==> config.mk <==
export PLATFORM = asap7
export DESIGN_NAME = cex_ladder
export DESIGN_NICKNAME = d
export VERILOG_FILES = /design/src/rtl/cex_pkg.sv /design/src/rtl/cex_sat_counter.sv /design/src/rtl/cex_ladder.sv
export SDC_FILE = /design/constraint.sdc
export NUM_CORES = 1
export LEC_CHECK = 0
export ABC_AREA = 0
export ABC_CLOCK_PERIOD_IN_PS = 290
export BUFFER_PORTS_ARGS = -buffer_cell BUFx2_ASAP7_75t_R
export CAP_MARGIN = 20
export CORE_AREA = 0.5 0.5 4.6 4.8
export CORNER = TC
export DETAILED_ROUTE_END_ITERATION = 6
export DIE_AREA = 0 0 5.1 5.3
export PLACE_DENSITY = 0.68
export SLEW_MARGIN = 20
export SYNTH_ARGS = -nofsm -noshare
export SYNTH_HDL_FRONTEND = slang
export SYNTH_SLANG_ARGS = --single-unit
==> constraint.sdc <==
# times in ps, capacitances in fF
create_clock -name clock -period 290 [get_ports clock]
set_input_delay 43.5 -clock clock [delete_from_list [all_inputs] [get_ports clock]]
set_output_delay 43.5 -clock clock [all_outputs]
set_load 5 [all_outputs]
==> src/rtl/cex_pkg.sv <==
// Shared definitions for the cex ladder family: retreat-mode encodings and the
// width-independent next-state rule used by the ladder FSM.
package cex_pkg;

    localparam logic [1:0] RM_HOLD = 2'd0;
    localparam logic [1:0] RM_ZERO = 2'd1;
    localparam logic [1:0] RM_BACK = 2'd2;
    localparam logic [1:0] RM_RSVD = 2'd3;

    // Priority: absorbing top, auto-advance from 0, advance on i, else retreat mode.
    function automatic int next_state(input int state, input logic i,
                                      input logic [1:0] mode, input logic auto0,
                                      input int depth);
        int ns;
        if (state == depth - 1) begin
            ns = state;
        end else if (state == 0 && auto0) begin
            ns = 1;
        end else if (i) begin
            ns = state + 1;
        end else begin
            case (mode)
                RM_ZERO:          ns = 0;
                RM_BACK:          ns = (state == 0) ? 0 : state - 1;
                RM_HOLD, RM_RSVD: ns = state;
                default:          ns = state;
            endcase
        end
        return ns;
    endfunction

endpackage

==> src/rtl/cex_sat_counter.sv <==
// Saturating up-counter with synchronous clear; clr wins over inc.
module cex_sat_counter #(
    parameter int WIDTH = 4
) (
    input  logic             clock,
    input  logic             reset_n,
    input  logic             clr,
    input  logic             inc,
    output logic [WIDTH-1:0] count
);

    always_ff @(posedge clock or negedge reset_n) begin
        if (!reset_n) begin
            count <= '0;
        end else if (clr) begin
            count <= '0;
        end else if (inc && count != '1) begin
            count <= count + WIDTH'(1);
        end
    end

endmodule

==> src/rtl/cex_ladder.sv <==
// DEPTH-state ladder FSM with clock enable, one-hot decode, dwell counter and
// registered advance/retreat pulses.
module cex_ladder
    import cex_pkg::*;
#(
    parameter int                   DEPTH        = 4,
    parameter int                   AUTO0        = 1,
    parameter logic [2*DEPTH-1:0]   RETREAT_MODE = 'h04,
    parameter int                   DWELL_W      = 4
) (
    input  logic                       clock,
    input  logic                       reset_n,
    input  logic                       en,
    input  logic                       i,
    output logic [$clog2(DEPTH)-1:0]   state,
    output logic [DEPTH-1:0]           at_state,
    output logic                       done,
    output logic [DWELL_W-1:0]         dwell,
    output logic                       advanced,
    output logic                       retreated
);

    localparam int SW  = $clog2(DEPTH);
    // Mode table padded to every encodable index so the lookup never runs off the end.
    localparam int RMW = 2 * (2 ** SW);
    localparam logic [RMW-1:0] RM_EXT = RMW'(RETREAT_MODE);

    if (DEPTH < 2) begin : g_bad_depth
        $error("cex_ladder: DEPTH must be at least 2");
    end
    if (DWELL_W < 1) begin : g_bad_dwell
        $error("cex_ladder: DWELL_W must be at least 1");
    end

    logic [1:0]    mode;
    logic [SW-1:0] state_nx;
    logic          moved;

    assign mode = RM_EXT[{state, 1'b0} +: 2];

    always_comb begin
        state_nx = SW'(next_state(int'(state), i, mode, AUTO0 != 0, DEPTH));
    end

    assign moved = (state_nx != state);

    always_ff @(posedge clock or negedge reset_n) begin
        if (!reset_n) begin
            state     <= '0;
            advanced  <= 1'b0;
            retreated <= 1'b0;
        end else if (en) begin
            state     <= state_nx;
            advanced  <= (state_nx > state);
            retreated <= (state_nx < state);
        end else begin
            advanced  <= 1'b0;
            retreated <= 1'b0;
        end
    end

    for (genvar k = 0; k < DEPTH; k++) begin : g_decode
        assign at_state[k] = (state == SW'(k));
    end

    assign done = (state == SW'(DEPTH - 1));

    cex_sat_counter #(
        .WIDTH (DWELL_W)
    ) u_dwell (
        .clock   (clock),
        .reset_n (reset_n),
        .clr     (en && moved),
        .inc     (en && !moved),
        .count   (dwell)
    );

endmodule

Word level (Yosys, flattened, before mapping):

Index checks and enable logic that the tools add are counted.

* add/subtract/negate cells: 3
* order comparisons: 2
* equal/unequal tests: 9
* shift operators: 1
* mux-type cells: 8
* reduce and logical (&&, ||, !) cells: 9

Operators by type and width (number)
* == test 2 bit, second input constant: 4
* 2-to-1 mux 4 bit: 2
* indexed part select 8 x 4 -> 2 bit, first input constant: 1
* == test 2 x 1 -> 1 bit, second input constant: 3
* zero test 2 bit: 3
* 2-to-1 mux 2 bit: 3
* one-hot mux 2 bit (3 select lines): 1
* adder 4 x 1 -> 4 bit, second input constant: 1
* != test 4 bit, second input constant: 1
* logical AND 1 bit: 3
* adder 2 x 1 -> 2 bit, second input constant: 1
* greater-than comparator 2 bit: 1
* less-than comparator 2 bit: 1
* 2-to-1 mux 1 bit: 2
* != test 2 bit: 1
* nonzero test 2 bit: 1
* OR reduction 2 bit: 1
* subtractor 2 x 1 -> 2 bit, second input constant: 1
* zero test 1 bit: 1

* bits in registers: 8
* input bits: 4
* output and inout bits: 13
* word-level logic and storage cells: 36

Depth between registers and ports, before layout:

Gate-level depths: netlist of run 1.

* depth in word-level cells: 13
* depth in mapped cells: 4
* gate-level depth less buffers: 3

By module:

Synthesis of run 1 repeated with hierarchy kept, for this count alone.

* cell total of the unflattened synthesis: 49
* area total of the unflattened synthesis: 6.590 um2

By module, submodules not included
* cex_ladder: times used 1, cells each 28, area an instance 3.455 um2, seq. area each 1.516 um2
* cex_sat_counter: times used 1, cells each 21, area an instance 3.135 um2, seq. area each 1.516 um2

Worst setup path before layout of run 1:

OpenSTA, ideal clock, no wires.

* path type: flip-flop to output port
* start: register state[1]
* end: output at_state[2]
* arrival: 156.6 ps
* data required time: 246.5 ps
* slack: 89.9 ps
* stages on the path, launching flop included: 3
* buffers on the path: 0
* cell sequence: DFFASRHQNx1 INVx1 AND2x2

* longest elaborated chain between the ends: 1

Ends and longest elaborated chain
* start, declared: RTL line cex_ladder.sv:15 `output logic [$clog2(DEPTH)-1:0] state,`
* start signal, assigned: RTL line cex_ladder.sv:53 `state <= state_nx;`
* == test 2 bit: RTL line cex_ladder.sv:63 `assign at_state[k] = (state == SW'(k));`
* end, declared: RTL line cex_ladder.sv:16 `output logic [DEPTH-1:0] at_state,`

Every way passes these cells.

Worst setup path in the final report of run 1:

Ends and elaborated chain as after synthesis.

==> flow_results.org, run 1 <==
** Timing
- Timing would allow up to 4120 MHz.
- Max Transition Viols Final :: 0
- Relative max-transition margin :: 80.4%
- Final setup violating endpoints :: 0
- Counting I/O delays and the setup requirement, the final critical path takes 243 ps.
- Worst clock skew :: 2.76 ps
- Setup repair after global routing left no endpoint under its margin.
- Transition time at the pin with the least slew margin :: 62.7 ps
- Final period util :: 83.8%
- In the final timing run, aggregate negative setup slack is 0 ps.
- Hold violation count in the final report :: 0

** Pwr
- Share of power burned in the clock network :: 35.7%
- Switching power :: 17.2 uW
- The internal portion of the total power is 40.8 uW.
- Peak VDD IR :: 0.00238 V
- Of the total power, registers draw 48.3%.
- Share of total power in combinational logic :: 16.0%
- Leakage power figure :: 0.00721 uW
- In this run switching power makes up 29.7% of total power.
- Dividing total power by cell area gives a power density of 6740 nW/um^2.

** Detailed routing
- The detail route stage leaves a number of antenna-violating nets equal to 0.
- 1st-pass router iterations :: 2
- Number of remaining DRC errors :: 0
- After detailed routing, the total wire length is 107 microns.
- Via density per instance :: 4.65
- The detailed router placed 460 vias in this run.
- DR WL/cell :: 1.08 microns
- Iteration-0 DRC count of the detailed router :: 6

** Placement
- After legalization and detailed placement, the total HPWL measured 87.4 microns.
- Buffers placed on the I/O ports in this run total 16.
- Number of cells in the design after placement :: 96
- Global placer's final weighted congestion :: 0.494

** Worst setup path
- Traced cell by cell, the critical path runs through INVx1 > AND2x2 > BUFx2.
- Crit start category :: register
- The setup path with the least slack is of type register to output port.
- On the worst path, the slowest cell contributes a delay of 81 ps.
- CP Capture Type :: output port
- Critical path data required time :: 247 ps
- Highest-delay cell along the critical path :: DFFASRHQNx1_ASAP7_75t_R
- Arrival time of data at the critical path endpoint :: 200 ps
- Of all nets on the critical path, the largest fanout is 6.

** Die
- The floorplan step defined a core boundary enclosing 16.4 sq um.
- Once the floorplan was initialized, standard cells occupied 38.1% of the core.
- For this design the top-level I/O count stands at 17.
- After floorplanning, the core was divided into 15 placement rows.
- Total die area :: 27.0 sq um
- Die width :: 5.10 microns
- Floorplan die height :: 5.30 microns

** Clock tree
- H-tree Lvls :: 1
- Clock latency on the worst-skew pair :: 37 ps
- The clock passes through at most 2 buffers.
- Counting every sink on the clock net gives 8.
- Root cell of the clock tree :: BUFx2_ASAP7_75t_R
- The number of setup buffers added after CTS is 0.
- Post-CTS resize count :: 0
- Counting the buffers created by CTS gives 3.
- TritonCTS built the clock tree.
- After clock tree synthesis, the clock-pin slew on the worst setup and hold paths is 15 ps.
- Count of hold-fix buffers inserted at cts :: 0

** Global routing
- The number of global-route vias before repair is 474.
- Entering global routing, the biggest net connects 9 pins.
- Global-route wire length before repair :: 190 microns
- Overall routing resource usage :: 5.89%
- Summed over all layers, the global routing overflow is 0.

** Logic synthesis
- Largest family of logic cells by synthesized area :: simple AND/OR/NAND/NOR gates
- Synthesized instance count :: 45
- Most area-hungry cell type in the Yosys netlist :: DFFASRHQNx1_ASAP7_75t_R
- The synthesized netlist devotes 15.9% of its cell area to compound gates.
- Warnings from Yosys :: 1
- Of the synthesized area, sequential elements account for 48.5%.
- The top cell type by area accounts for 48.5% of the synthesized area.
- Unique cell type count in the Yosys netlist :: 19
- Sorting the synthesized cells by area gives the leading types as DFFASRHQNx1_ASAP7_75t_R, AND2x2_ASAP7_75t_R, AO21x1_ASAP7_75t_R.
- Mean post-synth cell area :: 0.139 sq um
- Share of the synthesized netlist area taken by xor and xnor gates :: 0%
- Cell area after synthesis :: 6.26 sq um
- FF+latch count, synth :: 8
- Fraction of the mapped netlist area in simple logic gates :: 23.1%
- Post-synthesis share of cell area spent on full adders, half adders and majority gates :: 0%

** Outcome
- The run finished with clean final reports.

** Hold path
- In this run the worst hold path is classified as input port to async pin.

** Layout
- Area of the multi-input gates :: 2.43 sq um
- 0 antenna diodes ended up in the layout.
- Post-route insts no fill :: 99
- Counting the fill cells in the layout gives 98.
- Area delta synth->final :: 37.5%
- Post-layout nets :: 75
- Of the cells placed in the final design, the portion with a size suffix greater than 1 is 40.6%.
- Across the whole layout, storage elements account for 3.03 sq um.

** Run
- Max capacitance violation total :: 0
==> flip-flops by register name, indices dropped and copies added (netlist names) <==
register and count:
u_dwell.count 4, state 2, advanced 1, retreated 1
==> routing by layer <==
layer | global-route usage, % | share of wire [%] | wire length [microns]
M2 | 12.5 | 32 | 34
M3 | 10.5 | 50 | 53
M4 | 2.12 | 7.5 | 8
M5 | 4.16 | 9.3 | 10
M6 | 0 | 0 | 0
M7 | 0 | 0 | 0
==> cell usage in the layout (no fill, tap or decap), drive strengths merged <==
cell	Yosys	routed
AOI21	1	1
TIEHI	1	8
AOI22	2	2
INV	10	10
AO21	4	4
OA211	2	2
NAND2	1	1
AND3	3	3
NOR3	1	1
OR5	1	1
BUF	2	19
AND2	4	4
OR4	2	2
OR3	1	1
NOR2	2	2
DFFASRHQN	8	8
==> worst max-delay path, delay by kind of cell, from the launching register on <==
kind / cells / cell delay, ps
buffers and inverters: 2 / 56
DFF: 1 / 81
and+or+nand+nor: 1 / 24
==> cells by family after synthesis <==
| logic type | count (synthesis) |
|---|---|
| simple gates | 15 |
| compound gates | 9 |
| other cells | 1 |
| buf+inv | 12 |
| flops | 8 |
==> Yosys cell counts <==
| cell type | instances |
|---|---|
| AND2x2_ASAP7_75t_R | 4 |
| AND3x1_ASAP7_75t_R | 3 |
| AO21x1_ASAP7_75t_R | 4 |
| AOI21x1_ASAP7_75t_R | 1 |
| AOI22x1_ASAP7_75t_R | 2 |
| BUFx2_ASAP7_75t_R | 1 |
| BUFx6f_ASAP7_75t_R | 1 |
| DFFASRHQNx1_ASAP7_75t_R | 8 |
| INVx1_ASAP7_75t_R | 7 |
| INVx2_ASAP7_75t_R | 2 |
| INVx5_ASAP7_75t_R | 1 |
| NAND2x1_ASAP7_75t_R | 1 |
| NOR2x1_ASAP7_75t_R | 2 |
| NOR3x1_ASAP7_75t_R | 1 |
| OA211x2_ASAP7_75t_R | 2 |
| OR3x1_ASAP7_75t_R | 1 |
| OR4x1_ASAP7_75t_R | 2 |
| OR5x1_ASAP7_75t_R | 1 |
| TIEHIx1_ASAP7_75t_R | 1 |
==> worst paths after layout <==
kind,start,to,slack (ps),depth (start not counted)
worst max-delay path,state[1],at_state[2],47,3
worst min-delay path,reset_n,retreated,1,1
worst max register to register,state[0],u_dwell.count[0],93,3
worst min register to register,state[0],state[0],74,1
max in group asynchronous,reset_n,u_dwell.count[0],274,1
min in group clock,i,state[1],30,2
==> power by group through the flow <==
stage | registers [uW] | logic [uW] | clock network [uW]
4_1_cts | 28.0 | 9.30 | 21.0
2_1_floorplan | 28.4 | 7.23 | 0
6_report | 28.0 | 9.28 | 20.7
3_5_place_dp | 28.6 | 9.26 | 0
3_3_place_gp | 28.6 | 9.25 | 0
5_1_grt | 28.1 | 9.75 | 22.0
==> per-stage QoR <==
stage | instance area (sq um) | hold WS, ps | worst slack [ps] | total power [uW] | util (%)
after detailed placement | 8.38 | 43.7 | 90.8 | 37.9 | 51.1
after CTS | 8.60 | 0.971 | 47.9 | 58.4 | 52.4
after global routing | 8.60 | 1.06 | 41.4 | 59.8 | 52.4
after global placement | 8.38 | 43.6 | 91.9 | 37.9 | 51.1
after floorplan | 6.56 | 22.3 | 89.9 | 35.7 | -
final | 8.60 | 1.08 | 47.0 | 58.0 | 52.4
==> layout make-up <==
| class | count | area share [%] |
|---|---|---|
| Tie cell | 8 | 4.07 |
| Multi-Input combinational cell | 24 | 28.3 |
| Inverter | 10 | 6.10 |
| Clock buffer | 3 | 2.54 |
| Tap cell | 30 | 10.2 |
| Timing Repair Buffer | 16 | 13.6 |
| Sequential cell | 8 | 35.3 |
(Power assumes the default switching activity.)
==> run 2: changes to the inputs <==
--- a/config.mk
+++ b/config.mk
@@ -6,14 +6,14 @@
 export NUM_CORES = 1
 export LEC_CHECK = 0
 export ABC_AREA = 0
-export ABC_CLOCK_PERIOD_IN_PS = 290
+export ABC_CLOCK_PERIOD_IN_PS = 200
 export BUFFER_PORTS_ARGS = -buffer_cell BUFx2_ASAP7_75t_R
 export CAP_MARGIN = 20
 export CORE_AREA = 0.5 0.5 4.6 4.8
 export CORNER = TC
 export DETAILED_ROUTE_END_ITERATION = 6
 export DIE_AREA = 0 0 5.1 5.3
-export PLACE_DENSITY = 0.68
+export PLACE_DENSITY = 0.71
 export SLEW_MARGIN = 20
 export SYNTH_ARGS = -nofsm -noshare
 export SYNTH_HDL_FRONTEND = slang
==> constraint.sdc (replaced) <==
# times in ps, capacitances in fF
create_clock -name clock -period 200 [get_ports clock]
set_input_delay 30 -clock clock [delete_from_list [all_inputs] [get_ports clock]]
set_output_delay 30 -clock clock [all_outputs]
set_load 5 [all_outputs]
==> flow_results.org, run 2 (synthesis results as in run 1) <==
** Layout
- The final core area utilization came to 62.4% (+10 points).
- The top cell types in the final layout, fill and taps aside, are BUFx2_ASAP7_75t_R, BUFx3_ASAP7_75t_R, DFFASRHQNx1_ASAP7_75t_R, TIEHIx1_ASAP7_75t_R, INVx1_ASAP7_75t_R.
- Biggest registers after layout :: u_dwell.count: 4 flops, state: 2 flops
- The antenna diode count was 0 (unchanged).
- The fraction of layout instances using a drive strength above 1 came to 51.2% (+11 points).
- Area of the multi-input gates :: 2.61 sq um (+7.2%)
- Area occupied by registers :: 3.03 sq um (unchanged)
- The number of flip-flops under the largest register name was 4 (unchanged).
- Area delta synth->final :: 63.6%
- Post-layout nets :: 88 (+17%)
- Filler Cells Inserted :: 81 (-17%)
- More flip-flops sit in one register than any other, and that register is u_dwell.count.

** Worst setup path
- The worst path arrival time came to 184 ps (-15 ps).
- Worst path bufs/invs :: 2 (unchanged)
- Critical register-to-register path endpoint :: u_dwell.count[0]
- Critical setup path kind :: register to output port
- In this run the critical register-to-register path is launched from state[1].
- Worst R2R Setup Slack :: -4 ps (-98 ps)
- Walking the worst path, the cells encountered are BUFx3 > AND2x4 > BUFx6f.
- The stage delay of the slowest cell on the critical path was 75 ps (-5 ps).
- Highest-delay cell along the critical path :: DFFASRHQNx1_ASAP7_75t_R
- STA classifies the critical path endpoint as an output port.
- Crit start category :: register
- The data required time at the worst endpoint came to 170 ps (-76 ps).
- Worst r2r path cells :: 4 (+1)
- Cell class contributing the biggest share of worst-path delay :: flip-flops
- The largest fanout on the critical path was 4 (-2).

** Detailed routing
- The via density per instance was 4.66 (+0.31%).
- Detailed-routed wire length on M3 :: 60 microns (+13%)
- Total routed wire length on the M2 layer :: 42 microns (+24%)
- The wire length per cell after detailed routing was 1.09 microns (+0.78%).
- The number of iterations in the first detailed-routing pass is 1 (-1).
- Antenna Nets Post-Route :: 0 (unchanged)
- Total detailed-routing wirelength :: 122 microns (+14%)
- The count of unresolved DRC violations after routing came to 0 (unchanged).
- The total M4 wirelength after detailed routing is 12 microns (+50%).
- Iteration-0 DRC count of the detailed router :: 0 (-6)
- The total vias in the final route was 522 (+13%).

** Placement
- Global placer's final weighted congestion :: 0.509 (+3.1%)
- The number of input and output port buffers inserted is 16 (unchanged).
- Placed wire-length estimate :: 87.2 microns (-0.23%)

** Die
- The floorplan die height was 5.30 microns (unchanged).
- Total I/O pin count :: 17 (unchanged)
- Total number of placement rows :: 15 (unchanged)
- The total core area was 16.4 sq um (unchanged).
- Total die area :: 27.0 sq um (unchanged)
- The die outline width came to 5.10 microns (unchanged).
- The starting density of the core came to 38.1% (unchanged).

** Clock tree
- Clock latency on the worst-skew pair :: 37 ps (about the same)
- CTS tree :: done
- CTS clock-pin slew for the worst setup and hold paths :: 15 ps (about the same)
- Root cell of the clock tree :: BUFx2_ASAP7_75t_R
- The number of buffers created by CTS is 3 (unchanged).
- Number of buffers between clock root and the deepest sink :: 2 (unchanged)
- The clock sink total is 8 (unchanged).
- The H-tree depth was 1 (unchanged).

** Outcome
- Violations in the final reports :: setup timing
- Run status :: finished with violations

** Timing
- The smallest hold slack came to 3.51 ps (+2.43 ps).
- Max Transition Viols Final :: 0 (unchanged)
- Final setup violating endpoints :: 9 (+9)
- Peak Freq :: 4670 MHz
- The actual slew at the worst max-slew pin was 59.1 ps (-3.58 ps).
- The post-route worst setup slack came to -14.0 ps (-61.0 ps).
- The final sum of negative setup slack came to -68.0 ps (-68.0 ps).
- RSZ-0062 raised after global routing :: yes
- The relative slew slack is 81.5% (+1.1 points).
- Hold violation count in the final report :: 0 (unchanged)
- In the finished design, the share of the clock period the worst path needs comes to 107%.
- Counting I/O delays and the setup requirement, the final critical path takes 214 ps.
- Worst clock skew :: 2.34 ps (-0.420 ps)

** Pwr
- The total power divided by cell area came to 8440 nW/um^2 (+25%).
- The overall power of the completed layout is 86.3 uW (+49%).
- The leakage power came to 0.0114 uW (+58%).
- The largest vdd supply drop came to 0.00184 V (-23%).

** Global routing
- Global-route wire length before repair :: 191 microns (+0.53%)
- The total routing usage reported by global routing was 6.13% (+0.24 points).
- The remaining global-route overflow was 0 (unchanged).
- Number of global-route vias before repair :: 492 (+3.8%)
- The pin count of the biggest net entering global routing came to 9 (unchanged).

** Hold path
- Worst hold path type :: input port to async pin

** Run
- The reported max-cap violation count was 0 (unchanged).
==> run 2: changes by cell type in the layout (fill, tap and decap cells not counted) <==
cell	change
INVx1_ASAP7_75t_R	-1
BUFx6f_ASAP7_75t_R	+4
BUFx2_ASAP7_75t_R	-5
AND2x4_ASAP7_75t_R	+3
BUFx3_ASAP7_75t_R	+14
INVx2_ASAP7_75t_R	+1
AND2x2_ASAP7_75t_R	-3
==> run 2: cell type report <==
| class | instances | area share, % |
|---|---|---|
| flip-flops and latches | 8 | 29.6 |
| inverters | 10 | 5.27 |
| clock buffers | 3 | 2.14 |
| tie cells | 8 | 3.42 |
| well taps | 30 | 8.55 |
| repair buffers | 29 | 25.5 |
| multi-input cells | 24 | 25.5 |
==> run 2: how the worst max path moves through the flow <==
stage,cells past startpoint,start,endpoint,slack [ps]
finish,3,state[0],at_state[0],-14
global route,3,state[1],at_state[3],-20
CTS,3,state[0],at_state[3],-14
detailed placement,3,state[1],u_dwell.count[0],12
global placement,3,state[1],u_dwell.count[0],15
floorplan,3,state[0],retreated,6
==> run 2: repair_timing <==
item | in CTS | in global routing
endpoints found under the setup margin | 8 | 11
pin swaps | 1 | 3
resized for setup | 14 | 4
setup buffers | 4 | 7
hold buffers | 1 | 0
gates cloned | 0 | 0
endpoints found under the hold margin | 8 | 0
==> run 2: worst register-to-register path: cells and delay by family (launching register included) <==
kind            cells  stage delay [ps]
flops               1               74
buf+inv             1               32
simple gates        1               22
compound gates      2               58
==> run 2: through the flow <==
| stage | std cells | area (sq um) | setup WS, ps |
|---|---|---|---|
| floorplan | 52 | 6.56 | 6.11 |
| global placement | 97 | 8.47 | 15.3 |
| global route | 112 | 10.2 | -19.6 |
| finish | 112 | 10.2 | -14.0 |
| CTS | 105 | 9.48 | -13.5 |
| detailed placement | 97 | 8.47 | 12.2 |
==> run 2: metal layers <==
metal | part of all wire (%) | vias up | global-route usage [%]
M7 | 0 | - | 0
M6 | 0 | 0 | 0
M5 | 5.7 | 0 | 3.66
M4 | 9.8 | 12 | 2.83
M3 | 49 | 33 | 11.4
M2 | 34 | 264 | 12.5
M1 | - | 213 | -
==> run 2: power breakdown <==
part	switching, uW	internal, uW	total [uW]	leakage (uW)
clock network	14.9	15.3	30.2	0.000205
registers	0.809	39.0	39.8	0.00153
logic	9.97	6.38	16.4	0.00967
==> run 3: changes to the inputs <==
--- a/config.mk
+++ b/config.mk
@@ -5,15 +5,15 @@
 export SDC_FILE = /design/constraint.sdc
 export NUM_CORES = 1
 export LEC_CHECK = 0
-export ABC_AREA = 0
+export ABC_AREA = 1
 export ABC_CLOCK_PERIOD_IN_PS = 200
 export BUFFER_PORTS_ARGS = -buffer_cell BUFx2_ASAP7_75t_R
 export CAP_MARGIN = 20
-export CORE_AREA = 0.5 0.5 4.6 4.8
+export CORE_MARGIN = 1.2
+export CORE_UTILIZATION = 25
 export CORNER = TC
 export DETAILED_ROUTE_END_ITERATION = 6
-export DIE_AREA = 0 0 5.1 5.3
-export PLACE_DENSITY = 0.71
+export PLACE_DENSITY = 0.52
 export SLEW_MARGIN = 20
 export SYNTH_ARGS = -nofsm -noshare
 export SYNTH_HDL_FRONTEND = slang
==> flow_results.org, run 3 <==
** Outcome
- The flow ran to the end, but the final reports show violations.
- The final reports fail on setup timing.

** Logic synthesis
- In the post-synthesis netlist, the cell with the most instances is INVx1_ASAP7_75t_R.
- The sequential-to-total area share from yosys stat came to 42.9% (-5.6 points).
- Of all cell types, the one taking the most synthesized area is DFFASRHQNx1_ASAP7_75t_R.
- The register bit total from synthesis is 8 (unchanged).
- The number of unique standard cell types used by synthesis is 17 (-2).
- Top-area cell type share of the netlist area :: 42.9% (-5.6 points)
- Sorting the synthesized cells by area gives the leading types as DFFASRHQNx1_ASAP7_75t_R, NOR2x2_ASAP7_75t_R, XOR2x2_ASAP7_75t_R.
- The synthesized cell area was 7.07 sq um (+13%).
- The commonest cells after synthesis are INVx1_ASAP7_75t_R, DFFASRHQNx1_ASAP7_75t_R, NOR2x2_ASAP7_75t_R.
- The number of cells produced by synthesis was 51 (+13%).
- The most used flip-flop cell after synthesis is DFFASRHQNx1_ASAP7_75t_R.
- Mean post-synth cell area :: 0.139 sq um (-0.25%)
- The share of async-settable or async-resettable flops after synthesis came to 100% (unchanged).
- The Yosys warning count came to 1 (unchanged).

** Worst setup path
- The worst path arrival time came to 180 ps (-4 ps).
- Critical register-to-register path endpoint :: u_dwell.count[1]
- Crit start category :: register
- The largest fanout on the critical path is 4 (unchanged).
- CP Cell Sequence :: BUFx3 > INVx4 > NAND2x2 > INVx2 > BUFx6f
- CP Capture Type :: output port
- Broken down by cell family, the worst path's largest delay share belongs to buffers and inverters.
- By startpoint and endpoint, the worst setup path is classified as register to output port.
- The slack of the worst reg-to-reg path came to 1 ps (+5 ps).
- The worst register-to-register path begins at state[1].
- Among all stages on the critical path, the largest delay is contributed by DFFASRHQNx1_ASAP7_75t_R.
- Worst path bufs/invs :: 4 (+2)
- Largest stage delay on the critical path :: 61 ps (-14 ps)
- Critical path data required time :: 170 ps (about the same)
- The depth of the most critical reg-to-reg path was 7 (+3).

** Timing
- Relative max-transition margin :: 84.1% (+2.6 points)
- The achievable clock frequency came to 4770 MHz (+2.1%).
- The setup clock skew after layout came to 1.66 ps (-0.686 ps).
- The count of final max-slew check failures is 0 (unchanged).
- The smallest hold slack was 4.80 ps (+1.29 ps).
- The post-route clock period utilization came to 105% (-2.2 points).
- Tmin final :: 210 ps (-4.46 ps)
- RSZ-0062 raised after global routing :: yes
- The post-route worst setup slack was -9.58 ps (+4.46 ps).
- The hold violation total from the final report came to 0 (unchanged).
- The actual slew at the worst max-slew pin was 50.7 ps (-8.36 ps).
- Final setup violating endpoints :: 5 (-4)

** Global routing
- The first-pass GRT wire length was 224 microns (+17%).
- Sum of overflow across all layers after global routing :: 0 (unchanged)
- The number of global-route vias before repair came to 553 (+12%).
- The pin count of the biggest net entering global routing came to 9 (unchanged).
- Overall routing resource usage :: 3.12% (-3.0 points)

** Detailed routing
- The via density per instance came to 4.10 (-12%).
- Iteration-0 DRC count of the detailed router :: 6 (+6)
- The post-detailed-routing wire length came to 130 microns (+6.6%).
- DR WL/cell :: 1.02 microns (-6.8%)
- Via Count :: 525 (+0.57%)
- 1st-pass router iterations :: 2 (+1)
- Antenna Nets Post-Route :: 0 (unchanged)
- The count of unresolved DRC violations after routing came to 0 (unchanged).

** Clock tree
- CTS clock-pin slew for the worst setup and hold paths :: 14 ps (about the same)
- CTS tree :: done
- TritonCTS sink count :: 8 (unchanged)
- H-tree Lvls :: 1 (unchanged)
- The clock network latency to the later pin of the worst-skew pair is 36 ps (about the same).
- The number of buffers created by CTS came to 3 (unchanged).
- The maximum count of clock buffers along a single path was 2 (unchanged).
- The tree is rooted in a BUFx2_ASAP7_75t_R.

** Die
- Initial core utilization :: 26.3% (-12 points)
- The die outline width came to 7.72 microns (+51%).
- The number of placed I/O pins is 17 (unchanged).
- Placeable Area :: 26.9 sq um (+64%)
- Total die area :: 59.6 sq um (+120%)
- The floorplan die height was 7.72 microns (+46%).
- Total number of placement rows :: 19 (+4)

** Placement
- The number of input and output port buffers inserted is 16 (unchanged).
- Number of cells in the design after placement :: 115 (+19%)
- Global placer's final weighted congestion :: 0.470 (-7.7%)
- The worst slack at placement was 8.82 ps (-3.38 ps).
- Placed wire-length estimate :: 109 microns (+25%)

** Layout
- The number of flip-flops under the largest register name is 4 (unchanged).
- The fraction of layout instances using a drive strength above 1 is 61.1% (+9.9 points).
- Post-route insts no fill :: 128 (+14%)
- Biggest registers after layout :: u_dwell.count: 4 flops, state: 2 flops
- The final core area utilization is 43.2% (-19 points).
- The antenna diode count is 0 (unchanged).
- Leaving out fill and tap cells, the most frequent cells in the layout are BUFx2_ASAP7_75t_R, BUFx3_ASAP7_75t_R, DFFASRHQNx1_ASAP7_75t_R, TIEHIx1_ASAP7_75t_R.
- Counting flops per register, the top entry is u_dwell.count.
- The library cell used most frequently in the layout, excluding fill and tap cells, is BUFx2_ASAP7_75t_R.
- The total number of nets in the final design came to 96 (+9.1%).
- Relative to the synthesized area, the layout overhead comes to 64.3%.
- Filler Cells Inserted :: 145 (+79%)

** Hold path
- Worst hold path type :: input port to async pin

** Pwr
- Peak VDD IR :: 0.00922 V (+400%)
- Areal power density over the cells :: 20,400 nW/um^2 (+140%)
- The leakage power was 0.0118 uW (+3.2%).
- Overall power consumption :: 237 uW (+170%)

** Run
- The reported max-cap violation count is 0 (unchanged).
[run 3: worst max-delay path by stage]
stage | from | endpoint | slack, ps | cells after the start
floorplan | state[0] | at_state[3] | 0.6 | 4
global placement | u_dwell.count[1] | u_dwell.count[1] | 13 | 5
detailed placement | u_dwell.count[1] | u_dwell.count[1] | 9 | 5
CTS | state[1] | at_state[3] | -9 | 5
global route | state[1] | at_state[3] | -19 | 5
finish | state[1] | at_state[3] | -10 | 5
[run 3: what timing repair did]
item                                    CTS  global route
pin swaps                                 1             0
endpoints found under the setup margin    9             8
setup buffers                             7             2
resized for setup                        15             5
hold endpoints to repair                  8             0
hold buffers                              1             0
[run 3: cell families (layout without fill, tap and decap cells)]
group,count (synthesis),after routing,synth area share [%]
simple gates,16,16,26.0
buf+inv,14,46,10.1
compound gates,9,9,13.6
flops,8,8,42.9
xor+xnor,3,3,6.80
other cells,1,8,0.619
[run 3: stage by stage]
| step | instance area (sq um) | TNS (ps) |
|---|---|---|
| 2_1_floorplan | 7.45 | 0 |
| 3_3_place_gp | 9.99 | 0 |
| 3_5_place_dp | 9.99 | 0 |
| 4_1_cts | 11.3 | -27.5 |
| 5_1_grt | 11.6 | -89.5 |
| 6_report | 11.6 | -26.2 |
[run 3: power breakdown]
| group | leakage, uW | switching (uW) | internal, uW |
|---|---|---|---|
| clock network | 0.000205 | 14.1 | 15.3 |
| logic | 0.0101 | 75.3 | 64.2 |
| registers | 0.00146 | 10.3 | 58.0 |
| total | 0.0118 | 99.7 | 137 |
[run 3: layout make-up]
| type | instances | area [sq um] | area share [%] |
|---|---|---|---|
| multi-input combinational | 28 | 3.34 | 28.7 |
| sequential | 8 | 3.03 | 26.1 |
| timing repair buffer | 30 | 2.81 | 24.2 |
| tap | 38 | 1.11 | 9.54 |
| inverter | 13 | 0.758 | 6.52 |
| tie | 8 | 0.350 | 3.01 |
| clock buffer | 3 | 0.219 | 1.88 |
[run 3: layer usage]
layer / vias to the layer above / global-route usage (%) / wire length [microns]
M1: 220 / - / -
M2: 270 / 6.01 / 46
M3: 21 / 5.61 / 62
M4: 14 / 2.03 / 10
M5: 0 / 1.87 / 11
M6: 0 / 0 / 0
M7: - / 0 / 0
[run 3: worst register-to-register path, stage delays in order (launching register included)]
cell and delay (ps):
DFFASRHQNx1_ASAP7_75t_R 61, BUFx3_ASAP7_75t_R 25, BUFx6f_ASAP7_75t_R 16, AOI21x1_ASAP7_75t_R 16, NOR2x2_ASAP7_75t_R 21, INVx3_ASAP7_75t_R 15
OAI21x1_ASAP7_75t_R 16, NOR2x2_ASAP7_75t_R 12
